## config.mk

```make
export PLATFORM = asap7
export DESIGN_NAME = sram_port_arbiter
export DESIGN_NICKNAME = d
export VERILOG_FILES = /design/src/rtl/sram_bus_pkg.sv /design/src/rtl/arb2_rr.sv /design/src/rtl/sram_port_arbiter.sv
export SDC_FILE = /design/constraint.sdc
export NUM_CORES = 1
export LEC_CHECK = 0
export ABC_AREA = 1
export BUFFER_PORTS_ARGS = -buffer_cell BUFx2_ASAP7_75t_R
export CORE_MARGIN = 2
export CORE_UTILIZATION = 38
export CORNER = TC
export DETAILED_ROUTE_END_ITERATION = 12
export HOLD_SLACK_MARGIN = 10.0
export PLACE_DENSITY_LB_ADDON = 0.2
export SLEW_MARGIN = 15
export SYNTH_ARGS = -nofsm -noshare
export SYNTH_HDL_FRONTEND = slang
export SYNTH_HIERARCHICAL = 1
export SYNTH_MINIMUM_KEEP_SIZE = 0
export SYNTH_SLANG_ARGS = --single-unit
```

## constraint.sdc

```tcl
# times in ps, capacitances in fF
create_clock -name clk -period 570 [get_ports clk]
set_input_delay 28.5 -clock clk [delete_from_list [all_inputs] [get_ports clk]]
set_output_delay 28.5 -clock clk [all_outputs]
set_load 0.5 [all_outputs]
```

## src/rtl/sram_bus_pkg.sv

```systemverilog
// Shared types for the single-ported SRAM arbiter: FSM state encoding,
// access owner, and the default SRAM read latency.
package sram_bus_pkg;

  typedef enum logic [1:0] {
    IDLE   = 2'd0,
    BUSY_I = 2'd1,
    BUSY_D = 2'd2
  } state_e;

  typedef enum logic {
    OWN_I = 1'b0,
    OWN_D = 1'b1
  } owner_e;

  localparam int unsigned RD_LAT_DEF = 1;

endpackage

```

## src/rtl/arb2_rr.sv

```systemverilog
// Two-way grant selector between the instruction and data requesters.
// Ports:
//   clk, rst       clock, asynchronous active-low reset
//   ins_req_i      instruction requester active
//   data_req_i     data requester active
//   grant_en_i     the grant is being consumed this cycle (updates last_grant)
//   grant_o        selected owner (combinational)
// DATA_PRIO=1: data wins every conflict. DATA_PRIO=0: a conflict goes to the
// requester not granted last; last_grant resets to the instruction side.
module arb2_rr
  import sram_bus_pkg::*;
#(
  parameter int unsigned DATA_PRIO = 1
) (
  input  logic   clk,
  input  logic   rst,
  input  logic   ins_req_i,
  input  logic   data_req_i,
  input  logic   grant_en_i,
  output owner_e grant_o
);

  owner_e last_q;
  owner_e last_d;

  // Lone requester always wins; a conflict is resolved by mode.
  always_comb begin
    grant_o = OWN_I;
    if (data_req_i && !ins_req_i) begin
      grant_o = OWN_D;
    end else if (data_req_i && ins_req_i) begin
      if ((DATA_PRIO != 0) || (last_q == OWN_I)) begin
        grant_o = OWN_D;
      end else begin
        grant_o = OWN_I;
      end
    end
  end

  always_comb begin
    last_d = last_q;
    if (grant_en_i) begin
      last_d = grant_o;
    end
  end

  always_ff @(posedge clk or negedge rst) begin
    if (!rst) begin
      last_q <= OWN_I;
    end else begin
      last_q <= last_d;
    end
  end

endmodule

```

## src/rtl/sram_port_arbiter.sv

```systemverilog
// Shares one single-ported synchronous SRAM between instruction fetch and
// the data (MEM-stage) requester, hiding the fixed SRAM read latency.
// Ports:
//   clk, rst                      clock, asynchronous active-low reset
//   ins_req/ins_addr              instruction read request (held while stalled)
//   ins_rdata/ins_stall           instruction read data / hold
//   data_req/data_wen             data read request / byte write enables
//   data_addr/data_wdata          data address / write data
//   data_rdata/data_stall         data read data / hold
//   sram_en/sram_wen/sram_addr/sram_wdata/sram_rdata   SRAM macro port
// Each access: one issue cycle in IDLE, then RD_LAT busy cycles, the last of
// which is the completion cycle. SRAM port outputs are combinational.
module sram_port_arbiter
  import sram_bus_pkg::*;
#(
  parameter int unsigned ADDR_W    = 32,
  parameter int unsigned DATA_W    = 32,
  parameter int unsigned RD_LAT    = RD_LAT_DEF,
  parameter int unsigned DATA_PRIO = 1
) (
  input  logic                clk,
  input  logic                rst,
  input  logic                ins_req,
  input  logic [ADDR_W-1:0]   ins_addr,
  output logic [DATA_W-1:0]   ins_rdata,
  output logic                ins_stall,
  input  logic                data_req,
  input  logic [DATA_W/8-1:0] data_wen,
  input  logic [ADDR_W-1:0]   data_addr,
  input  logic [DATA_W-1:0]   data_wdata,
  output logic [DATA_W-1:0]   data_rdata,
  output logic                data_stall,
  output logic                sram_en,
  output logic [DATA_W/8-1:0] sram_wen,
  output logic [ADDR_W-1:0]   sram_addr,
  output logic [DATA_W-1:0]   sram_wdata,
  input  logic [DATA_W-1:0]   sram_rdata
);

  localparam int unsigned BE_W  = DATA_W / 8;
  localparam int unsigned CNT_W = $clog2(RD_LAT + 1);

  state_e           state_q;
  state_e           state_d;
  logic [CNT_W-1:0] cnt_q;
  logic [CNT_W-1:0] cnt_d;
  logic             data_act;
  logic             issue;
  logic             done;
  owner_e           grant;

  assign data_act = data_req | (|data_wen);
  assign done     = (state_q != IDLE) && (cnt_q == CNT_W'(1));
  // Gating with rst keeps the SRAM port quiet for the whole reset assertion.
  assign issue    = rst && (state_q == IDLE) && (ins_req || data_act);

  arb2_rr #(
    .DATA_PRIO (DATA_PRIO)
  ) u_arb (
    .clk        (clk),
    .rst        (rst),
    .ins_req_i  (ins_req),
    .data_req_i (data_act),
    .grant_en_i (issue),
    .grant_o    (grant)
  );

  // Next state, latency counter and SRAM port muxing.
  always_comb begin
    state_d    = state_q;
    cnt_d      = cnt_q;
    sram_en    = 1'b0;
    sram_wen   = BE_W'(0);
    sram_addr  = ins_addr;
    sram_wdata = data_wdata;
    case (state_q)
      IDLE: begin
        if (issue) begin
          sram_en = 1'b1;
          cnt_d   = CNT_W'(RD_LAT);
          if (grant == OWN_D) begin
            sram_addr = data_addr;
            sram_wen  = data_wen;
            state_d   = BUSY_D;
          end else begin
            state_d   = BUSY_I;
          end
        end
      end
      BUSY_I, BUSY_D: begin
        cnt_d = cnt_q - CNT_W'(1);
        if (done) begin
          state_d = IDLE;
        end
      end
      default: begin
        state_d = IDLE;
        cnt_d   = CNT_W'(0);
      end
    endcase
  end

  always_ff @(posedge clk or negedge rst) begin
    if (!rst) begin
      state_q <= IDLE;
      cnt_q   <= CNT_W'(0);
    end else begin
      state_q <= state_d;
      cnt_q   <= cnt_d;
    end
  end

  // Only the owner's completion cycle releases its stall.
  assign ins_stall  = ins_req  & ~((state_q == BUSY_I) & (cnt_q == CNT_W'(1)));
  assign data_stall = data_act & ~((state_q == BUSY_D) & (cnt_q == CNT_W'(1)));
  assign ins_rdata  = sram_rdata;
  assign data_rdata = sram_rdata;

endmodule

```

After elaboration in Yosys (flattened, before gate mapping)
Cells that the tools add are included.
{"block": "classes", "n_addsub": 1, "mux": 16, "eq_ne": 4, "reduce_logical": 12, "n_bitwise": 7}
{"operator": "$mux W32", "n": 3}
{"operator": "$mux W4", "n": 3}
{"operator": "$mux W2", "n": 3}
{"operator": "$logic_and A1 B1 Y1", "n": 5}
{"operator": "$mux W1", "n": 5}
{"operator": "$and A1 B1 Y1", "n": 4}
{"operator": "$ne A2 B2 Y1 const B", "n": 2}
{"operator": "$pmux W2 S2", "n": 1}
{"operator": "$reduce_or A4 Y1", "n": 1}
{"operator": "$eq A2 B1 Y1 const B", "n": 1}
{"operator": "$eq A2 B2 Y1 const B", "n": 1}
{"operator": "$logic_not A2 Y1", "n": 1}
{"operator": "$not A1 Y1", "n": 2}
{"operator": "$pmux W1 S2", "n": 1}
{"operator": "$reduce_and A2 Y1", "n": 1}
{"operator": "$reduce_bool A2 Y1", "n": 1}
{"operator": "$reduce_or A2 Y1", "n": 1}
{"operator": "$logic_not A1 Y1", "n": 1}
{"operator": "$logic_or A1 B1 Y1", "n": 1}
{"operator": "$or A1 B1 Y1", "n": 1}
{"operator": "$sub A1 B1 Y1 const B", "n": 1}
{"block": "word_totals", "out_inout_bits": 135, "reg_bits": 3, "inputBits": 136}

Logic depth before layout (Yosys ltp)
Gate-level depths: netlist (run 1).
{"block": "depth", "ltp_word": 8, "ltp_mapped": 11, "ltp_nobuf": 8}

Hierarchy
The synthesis (run 1) kept the hierarchy.
{"mod": "sram_port_arbiter", "area_per_inst_um2": 26.565, "cells_per_inst": 308, "instances": 1}
{"mod": "arb2_rr", "area_per_inst_um2": 0.073, "cells_per_inst": 1, "instances": 1}

Worst setup path before layout (run 1)
No wires, ideal clock.
{"block": "synth_path", "path_type": "input-to-output", "startpoint": "in data_wen[2]", "endpoint": "out sram_addr[27]", "stages": 11, "t_required_ps": 541.5, "slack_ps": 316.7, "arrival_time_ps": 224.8, "cell_sequence": "NOR2x1 > NAND2x1 > NOR2x1 > INVx1 > BUFx2 > BUFx2 > BUFx2 > NOR2x1 > AO21x1 > NAND2x1 > OAI21x1"}
{"block": "synth_via", "elab_chain_cells": 8, "word_cells_on_any_way": 11, "cone_classes": "mux (5); bitwise (1); reduce/logical (5)"}
{"element": "from (decl)", "line": "sram_port_arbiter.sv:28", "source": "input logic [DATA_W/8-1:0] data_wen,"}
{"element": "$reduce_or A4 Y1 *", "line": "sram_port_arbiter.sv:52", "source": "assign data_act = data_req | (|data_wen);"}
{"element": "$or A1 B1 Y1 *", "line": "sram_port_arbiter.sv:52"}
{"element": "net data_act", "line": "sram_port_arbiter.sv:47", "source": "logic data_act;"}
{"element": "$logic_and A1 B1 Y1", "line": "arb2_rr.sv:31", "source": "end else if (data_req_i && ins_req_i) begin"}
{"element": "$mux W1", "line": "arb2_rr.sv:31"}
{"element": "$mux W1 *", "line": "arb2_rr.sv:29", "source": "if (data_req_i && !ins_req_i) begin"}
{"element": "net grant", "line": "sram_port_arbiter.sv:50", "source": "owner_e grant;"}
{"element": "$mux W32 *", "line": "sram_port_arbiter.sv:81", "source": "if (grant == OWN_D) begin"}
{"element": "$mux W32 *", "line": "sram_port_arbiter.sv:78", "source": "if (issue) begin"}
{"element": "$mux W32 *", "line": "sram_port_arbiter.sv:76", "source": "case (state_q)"}
{"element": "to (decl)", "line": "sram_port_arbiter.sv:35", "source": "output logic [ADDR_W-1:0] sram_addr,"}
Mark *: on every way through the listed nets, which the timed path passes. The rest lies on a longest branch.

Final worst setup path (run 1)
{"block": "layout_path", "startpoint": "reg state_q[0]", "endpoint": "out sram_addr[13]"}
{"block": "layout_via", "elab_chain_cells": 5}
{"element": "from (decl)", "line": "sram_port_arbiter.sv:43", "source": "state_e state_q;"}
{"element": "from (signal assigned)", "line": "sram_port_arbiter.sv:108", "source": "state_q <= state_d;"}
{"element": "$logic_not A2 Y1 *", "line": "sram_port_arbiter.sv:55, sram_port_arbiter.sv:76"}
{"element": "$logic_and A1 B1 Y1 (2 in series)", "line": "sram_port_arbiter.sv:55", "source": "assign issue = rst && (state_q == IDLE) && (ins_req || data_act);"}
{"element": "$mux W32", "line": "sram_port_arbiter.sv:78"}
{"element": "$mux W32 *", "line": "sram_port_arbiter.sv:76"}
Every way passes the cells marked *; elsewhere a longest branch is shown, timed or not.

==> metrics.yaml, run 1 <==
status:
  status: "finished clean"
critical_path:
  worst-path-buf-inv: 3
  arrival_ps: 329
  critical-path-top-delay-family: "buffers and inverters"
  path_cells: "INVx2 -> OR3x1 -> AOI21x1 -> BUFx3 -> NAND2x1 -> OAI21x1 -> BUFx2"
  start_kind: "flip-flop"
  reg2reg_from: "state_q[0]"
  cp_max_fo: 42
  worstSetupStartpoint: "state_q[0]"
  crit_type: "reg -> out"
  critPathMaxStageDelay_ps: 76
  slowest_stage: "DFFASRHQNx1"
  required_ps: 542
  end_kind: "output port"
grt:
  first_global_vias: 1949
  grt_pass1_wl_um: 972
  grt-ovfl-total: 0
  grt_usage_pct: 4.865
  grt_start_max_net_pins: 43
synth:
  yosysWarnings: 33
  syn_area_um2: 26.64
  yosysUniqueCellTypes: 20
  synthAdderAreaFrac_pct: 0
  synth_top_area_share_pct: 28.74
  synthTopCellsByArea: "BUFx2 (29%), OAI21x1 (15%), NAND2x1 (12%)"
  synth_xor_area_share_pct: 0
  synth_seq_cells: 3
  synth_comb_area_leader: "buffers and inverters"
  synth-seq-area-share_pct: 4.269
  yosys.area_share.simple_pct: 28.24
  avgSynthCellArea_um2: 0.08621
  synthesis.instances: 309
  synth_compound_area_share_pct: 27.70
  yosys.area.top_type: "BUFx2"
pwr:
  power_frac_seq_pct: 9.9
  power_frac_clock_pct: 8.1
  p_int_uw: 63.86
  p_sw_uw: 59.75
  power_density_mw_per_mm2: 4346
  p_comb_share_pct: 82.1
  swShare_pct: 48.33
  ir_worst_vdd_v: 0.001434
  leakagePower_uw: 0.02202
die:
  boundaryPins: 271
  initial_utilization_pct: 39.55
  row_count: 30
  die_x_um: 12.37
  core_area_um2: 67.36
  die_h_um: 12.37
  die_area_um2: 153.1
placement:
  dpl.cell_count: 371
  gp_congestion: 0.5449
  port_buffers: 110
  dpl.hpwl_um: 585
clocking:
  clkSinkCount: 3
  cts_tree: "done"
  clockBufferDepth: 2
  cts_root_buffer: "BUFx2"
  cts_resized: 0
  clock_latency_ps: 33
  h-tree-depth: 1
  postCtsSetupRepairBufs: 0
  cts_hold_buffers: 2
  cts.clk_slew.worst_paths_ps: 9
  cts_buffers: 3
route:
  vias: 2105
  drt_iter0_drc: 53
  wl_um: 669
  ant_nets: 0
  dr.pass1.iters: 2
  drc: 0
  avgViaCountPerCell: 5.584
  drt-wirelength-per-cell_um: 1.775
run:
  drv_cap: 0
sta:
  rsz0062_at_grt: "false"
  fmax_ghz: 2.797
  fin_skew_ps: 1.056
  relSlewSlack_pct: 49.13
  slew_viol_final: 0
  setup_viol: 0
  tns_ps: 0
  hold_viol: 0
  finalCritPeriodShare_pct: 62.73
  worst_slew_pin_slew_ps: 162.8
  period_needed_ps: 357.6
final_layout:
  mostFrequentLayoutCell: "BUFx2"
  nFillCells: 406
  multi_input_area_um2: 14.90
  seqCellArea_um2: 1.137
  drive_gt1_share_pct: 41.01
  finalNetCount: 454
  finalNonFillerCells: 377
  antenna_cells: 0
  area_growth_pct: 6.786
  final_cell_mix: "BUFx2 (116), INVx1 (36), NAND2x1 (36), NOR2x1 (35)"
worst_hold_path:
  min_path_type: "in -> async"
==> worst register-to-register path, delay by kind of cell, from the launching register on <==
family / cells / stage delay, ps
compound gates: 2 / 31
buf+inv: 2 / 86
flops: 1 / 76
simple gates: 2 / 64
==> Yosys cell counts <==
master and instances:
INVx2 2, TIEHIx1 1, OAI21x1 34, AND5x1 1
AND3x4 3, DFFASRHQNx1 3, BUFx6f 5, AOI21x1 2
BUFx3 2, OA21x2 2, OR3x1 3, NAND2x1 36
AND2x2 1, BUFx12f 1, OR2x2 1, NOR2x1 35
AO21x1 34, INVx1 37, NOR2x2 1, BUFx2 105
==> flip-flops by register name (all words and copies together), names as in the netlist <==
name / flops
cnt_q: 1
state_q: 2
==> cell families (layout without fill, tap and decap cells) <==
| kind of cell | count (synthesis) | after routing |
|---|---|---|
| flops | 3 | 3 |
| other cells | 1 | 3 |
| simple gates | 81 | 81 |
| compound gates | 72 | 72 |
| buf+inv | 152 | 158 |
==> through the flow <==
step / setup slack [ps] / power, µW / hold WS, ps / utilization [%] / instance area [µm²]
floorplan: 316.7 / 98.86 / 7.337 / - / 26.73
global placement: 219.9 / 115.1 / 24.50 / 41.58 / 28.01
detailed placement: 215.0 / 115.4 / 24.35 / 41.58 / 28.01
CTS: 215.0 / 125.9 / 20.34 / 42.23 / 28.45
global route: 194.2 / 131.1 / 22.05 / 42.23 / 28.45
finish: 212.4 / 123.6 / 21.81 / 42.23 / 28.45
==> worst paths after layout <==
path                            endpoint  slack (ps)  depth (start not counted)
setup / recovery           sram_addr[13]         212                          7
hold / removal                state_q[0]          22                          3
setup reg to reg                   cnt_q         292                          6
hold reg to reg                    cnt_q          67                          1
max in group asynchronous     state_q[1]         532                          3
min in group clk           sram_wdata[0]          57                          0
==> power by group through the flow <==
| stage | clock, µW | combinational, µW | sequential, µW |
|---|---|---|---|
| floorplan | 0 | 87.0 | 11.9 |
| global placement | 0 | 103 | 12.4 |
| detailed placement | 0 | 103 | 12.3 |
| CTS | 10.1 | 104 | 12.2 |
| global route | 10.7 | 108 | 12.4 |
| finish | 9.98 | 101 | 12.2 |
==> layout make-up <==
class	count	area share, %
multi-input cells	153	52.38
repair buffers	115	29.83
inverters	39	6.151
well taps	60	6.151
flip-flops and latches	3	3.998
clock buffers	4	1.025
tie cells	3	0.4613
==> routing by layer <==
layer | wire [µm] | track usage (%) | vias to the layer above | part of all wire [%]
M7 | 0 | 0 | - | 0
M6 | 12 | 1.181 | 0 | 1.8
M5 | 113 | 4.023 | 44 | 17
M4 | 109 | 3.114 | 158 | 16
M3 | 208 | 7.067 | 150 | 31
M2 | 225 | 9.615 | 886 | 34
M1 | - | - | 867 | -
No activity file was read; power rests on OpenSTA's default activity.
==> run 2, diff against run 1 <==
CORE_UTILIZATION = 32   (was 38)
clock period = 326 ps   (was 570 ps; I/O delays follow)
==> run 2 against run 1 <==
Net effect: largest power group unchanged; critical path depth fell by 1; core utilization shrank 6.3 points; sequential power is 73% higher; critical path type unchanged.
==> metrics.yaml, run 2 (synthesized netlist as in run 1, its figures left out) <==
route:
  drt-wirelength-per-cell_um: 1.786
  vias: 2202
  ant_nets: 0
  dr.pass1.iters: 2
  avgViaCountPerCell: 5.734
  wl_um: 686
  drc: 0
  drt_iter0_drc: 27
status:
  status: "finished clean"
final_layout:
  antenna_cells: 0
  postLayoutCoreUtil_pct: 35.93
  area_growth_pct: 8.373
  postLayoutCellArea_um2: 28.87
  seqCellArea_um2: 1.137
  largest_reg_flops: 2
  mostFrequentLayoutCell: "BUFx2"
  largest-register: "state_q"
  largestRegisters: "state_q (2), cnt_q (1)"
  final_cell_mix: "BUFx2 (117), INVx1 (36), NAND2x1 (36), NOR2x1 (35)"
  drive_gt1_share_pct: 41.19
  finalNetCount: 455
  multi_input_area_um2: 14.90
  nFillCells: 487
  finalNonFillerCells: 384
sta:
  hold_viol: 0
  rsz0062_at_grt: "false"
  finalCritPeriodShare_pct: 95.84
  worst_slack_ps: 13.55
  fmax_ghz: 3.201
  worst_slew_pin_slew_ps: 121.4
  relSlewSlack_pct: 62.07
  tns_ps: 0
  setup_viol: 0
  period_needed_ps: 312.4
  slew_viol_final: 0
  fin_skew_ps: 1.195
grt:
  grt-ovfl-total: 0
  grt_start_max_net_pins: 72
  first_global_vias: 1990
  grt_pass1_wl_um: 1064
  grt_usage_pct: 4.609
die:
  core_area_um2: 80.35
  die_area_um2: 172.2
  row_count: 33
  initial_utilization_pct: 33.15
  die_x_um: 13.12
  die_h_um: 13.12
  boundaryPins: 271
critical_path:
  slowest_stage: "DFFASRHQNx1"
  cp_max_fo: 37
  required_ps: 310
  start_kind: "flip-flop"
  worst-path-buf-inv: 3
  critPathMaxStageDelay_ps: 74
  critical-path-top-delay-family: "flip-flops"
  end_kind: "output port"
  crit_type: "reg -> out"
  path_cells: "INVx2 -> OR3x1 -> AOI21x1 -> BUFx6f -> AND3x4 -> BUFx2"
  reg2reg_slack_ps: 86
  arrival_ps: 296
clocking:
  cts_root_buffer: "BUFx2"
  h-tree-depth: 1
  cts_buffers: 3
  cts_resized: 0
  clkSinkCount: 3
  postCtsSetupRepairBufs: 0
  clock_latency_ps: 34
  cts_tree: "done"
  cts.clk_slew.worst_paths_ps: 9
  cts_hold_buffers: 3
  clockBufferDepth: 2
pwr:
  power_density_mw_per_mm2: 7547
  ir_worst_vdd_v: 0.003296
  leakagePower_uw: 0.02253
run:
  drv_cap: 0
placement:
  dpl.cell_count: 377
  port_buffers: 110
  dpl.hpwl_um: 591.9
  gp_congestion: 0.5196
  dp_slack_ps: 62.67
  place_area_um2: 28.36
worst_hold_path:
  min_path_type: "in -> async"
-- run 2: layout make-up --
class                   instances  share of cell area [%]
clock buffers                   4                   1.010
well taps                      66                   6.667
inverters                      39                   6.061
flip-flops and latches          3                   3.939
repair buffers                116                   30.25
tie cells                       3                  0.4545
multi-input cells             153                   51.62
-- run 2: routing by layer --
metal,wire length [µm],part of all wire (%),GRT usage [%]
M3,227,33,6.638
M4,112,16,3.419
M7,0,0,0
M5,109,16,3.823
M2,224,33,8.861
M6,10,1.5,0.8741
-- run 2: worst paths after layout --
check	startpoint	endpoint	cells past startpoint
max	state_q[0]	sram_wen[3]	6
min	rst	state_q[0]	4
max reg2reg	state_q[0]	cnt_q	6
min reg2reg	cnt_q	cnt_q	1
max in group asynchronous	rst	state_q[1]	4
min in group clk	data_wdata[12]	sram_wdata[12]	0
-- run 2: tightest hold or removal path, delay by kind of cell --
| family | cells | cell delay, ps |
|---|---|---|
| buffers and inverters | 4 | 69 |
-- run 2: where the power goes --
part,switching (µW),internal [µW],total (µW)
combinational,94.2,85.0,179
sequential,5.57,15.5,21.1
clock,5.43,12.2,17.6
total,105,113,218
-- run 2: metrics by stage --
step / power (µW) / hold WS, ps
2_1_floorplan: 172.8 / -4.863
3_3_place_gp: 203.5 / 12.04
3_5_place_dp: 203.9 / 12.12
4_1_cts: 222.6 / 24.34
5_1_grt: 232.2 / 27.34
6_report: 217.9 / 24.99
==> run 3, diff against run 2 <==
ABC_AREA = 0   (was 1)
CORE_UTILIZATION = 26   (was 32)
==> run 3 against run 2 <==
Net effect: register-to-register slack better by 11 ps; sequential cell count did not move; critical path depth decreased by 1; largest power group unchanged; critical path type unchanged; critical endpoint is now sram_addr[2]; first-iteration DRC count rose by 41%; fmax is 0.77% lower; worst hold slack lost 13 ps; synthesized cell count down 34%; combinational power down 16%; synthesized area is 28% lower; core utilization is 6.2 points lower; clock-buffer cell count is the same; die area down 8.2%.
==> metrics.yaml, run 3 <==
status:
  status: "finished clean"
synth:
  avgSynthCellArea_um2: 0.09370
  synth-async-reset-ratio_pct: 100.0
  synthTopCellsByArea: "BUFx2 (39%), OA211x2 (20%), AO21x2 (16%)"
  synthesis.instances: 204
  synth_ff_type: "DFFASRHQNx1"
  synth_seq_cells: 3
  yosysMostFrequentCell: "BUFx2"
  yosys.area.top_type: "BUFx2"
  syn_area_um2: 19.11
  synth-seq-area-share_pct: 5.950
  yosysWarnings: 33
  synth_common_cells: "BUFx2 (103), OA211x2 (32), AO21x2 (30), AND2x2 (6), BUFx6f (6)"
  synth_top_area_share_pct: 39.28
  yosysUniqueCellTypes: 20
critical_path:
  end_kind: "output port"
  reg2reg_slack_ps: 97
  critical-path-top-delay-family: "flip-flops"
  critPathMaxStageDelay_ps: 79
  required_ps: 310
  crit_type: "reg -> out"
  reg2reg_to: "state_q[1]"
  worst-path-buf-inv: 2
  arrival_ps: 299
  r2r_cells: 3
  path_cells: "AND4x2 -> OAI21x1 -> BUFx3 -> AO21x2 -> BUFx2"
  reg2reg_from: "state_q[0]"
  slowest_stage: "DFFASRHQNx1"
  cp_max_fo: 32
  start_kind: "flip-flop"
sta:
  slew_viol_final: 0
  tns_ps: 0
  fin_skew_ps: 1.191
  finalCritPeriodShare_pct: 96.59
  relSlewSlack_pct: 63.01
  rsz0062_at_grt: "false"
  hold_viol: 0
  fmax_ghz: 3.176
  setup_viol: 0
  worst_slew_pin_slew_ps: 118.4
  period_needed_ps: 314.9
final_layout:
  postLayoutCellArea_um2: 21.10
  antenna_cells: 0
  seqCellArea_um2: 1.137
  area_growth_pct: 10.38
  final_cell_mix: "BUFx2 (116), OA211x2 (32), AO21x2 (30), AND2x2 (6), BUFx3 (5)"
  largest_reg_flops: 2
  drive_gt1_share_pct: 90.23
  multi_input_area_um2: 8.952
  nFillCells: 383
  largestRegisters: "state_q (2), cnt_q (1)"
  largest-register: "state_q"
  finalNonFillerCells: 277
  mostFrequentLayoutCell: "BUFx2"
  finalNetCount: 352
route:
  vias: 1735
  avgViaCountPerCell: 6.264
  wl_m4_um: 116
  wl_um: 640
  drt_iter0_drc: 38
  ant_nets: 0
  dr.pass1.iters: 4
  drt-wirelength-per-cell_um: 2.310
  wl_m3_um: 195
  drc: 0
  drt-m2-wl_um: 235
die:
  die_area_um2: 158.1
  row_count: 31
  die_h_um: 12.57
  core_area_um2: 70.96
  initial_utilization_pct: 26.94
  boundaryPins: 271
  die_x_um: 12.57
grt:
  grtUsagem3_pct: 6.138
  grt_usage_pct: 4.464
  grt_use_m2_pct: 8.770
  use_m4_pct: 3.973
  grt-ovfl-total: 0
  grt_start_max_net_pins: 38
  grt_pass1_wl_um: 927
  grt.busiest_layer: "M2"
  first_global_vias: 1592
clocking:
  cts_tree: "done"
  cts.clk_slew.worst_paths_ps: 9
  h-tree-depth: 1
  cts_root_buffer: "BUFx2"
  clock_latency_ps: 34
  clkSinkCount: 3
  cts_buffers: 3
  clockBufferDepth: 2
placement:
  dpl.cell_count: 271
  dpl.hpwl_um: 526.7
  port_buffers: 110
  place_area_um2: 20.65
  gp_congestion: 0.5209
run:
  drv_cap: 0
pwr:
  power_density_mw_per_mm2: 8806
  ir_worst_vdd_v: 0.001420
  leakagePower_uw: 0.01793
worst_hold_path:
  min_path_type: "in -> async"
==> run 3: final cells by class <==
type | instances | area share (%)
repair buffers | 117 | 40.77
tie cells | 3 | 0.6220
multi-input cells | 84 | 42.43
clock buffers | 4 | 1.382
well taps | 62 | 8.569
inverters | 4 | 0.8293
flip-flops and latches | 3 | 5.390
==> run 3: worst max-delay path by stage <==
| stage | start | to | slack (ps) | depth (start not counted) |
|---|---|---|---|---|
| 5_1_grt | state_q[0] | sram_addr[1] | 1 | 5 |
| 2_1_floorplan | data_req | sram_addr[10] | 50 | 9 |
| 3_5_place_dp | data_wen[1] | sram_addr[8] | 45 | 7 |
| 3_3_place_gp | data_wen[1] | sram_addr[7] | 46 | 7 |
| 4_1_cts | state_q[0] | sram_addr[2] | 8 | 5 |
| 6_report | state_q[0] | sram_addr[2] | 11 | 5 |
==> run 3: repair_timing <==
action                                  in CTS  in global routing
endpoints found under the hold margin        3                  0
endpoints found under the setup margin       0                 21
hold buffers                                 2                  0
setup buffers                                0                  0
resized for setup                            0                  1
==> run 3: stage by stage <==
step / util, % / hold slack, ps / power, µW / setup slack, ps
after CTS: 29.71 / 12.26 / 188.9 / 8.107
after detailed placement: 29.09 / 13.34 / 170.5 / 44.55
after floorplan: - / -4.863 / 134.0 / 49.66
after global routing: 29.73 / 13.58 / 196.2 / 1.317
after global placement: 29.09 / 12.97 / 171.0 / 45.51
final: 29.73 / 12.21 / 185.8 / 11.12
==> run 3: metal layers <==
layer	share of wire [%]	vias up
M4	18	144
M1	-	630
M6	2.5	0
M2	37	750
M5	12	51
M7	0	-
M3	30	160
==> run 3: kinds of logic after synthesis <==
kind of cell	count (synthesis)	share of synthesized area, %
simple gates	14	6.712
compound gates	69	39.36
buf+inv	116	47.06
flops	3	5.950
other cells	1	0.2288
fa+ha+maj	1	0.6865
==> run 3: tightest hold or removal path, delay by kind of cell <==
family	cells	cell delay [ps]
buffers and inverters	3	56
==> run 3: where the power goes <==
part | total (µW) | internal, µW | switching, µW
clock network | 17.5 | 12.2 | 5.29
registers | 18.4 | 14.5 | 3.81
logic | 150 | 95.8 | 54.2
total | 186 | 123 | 63.3
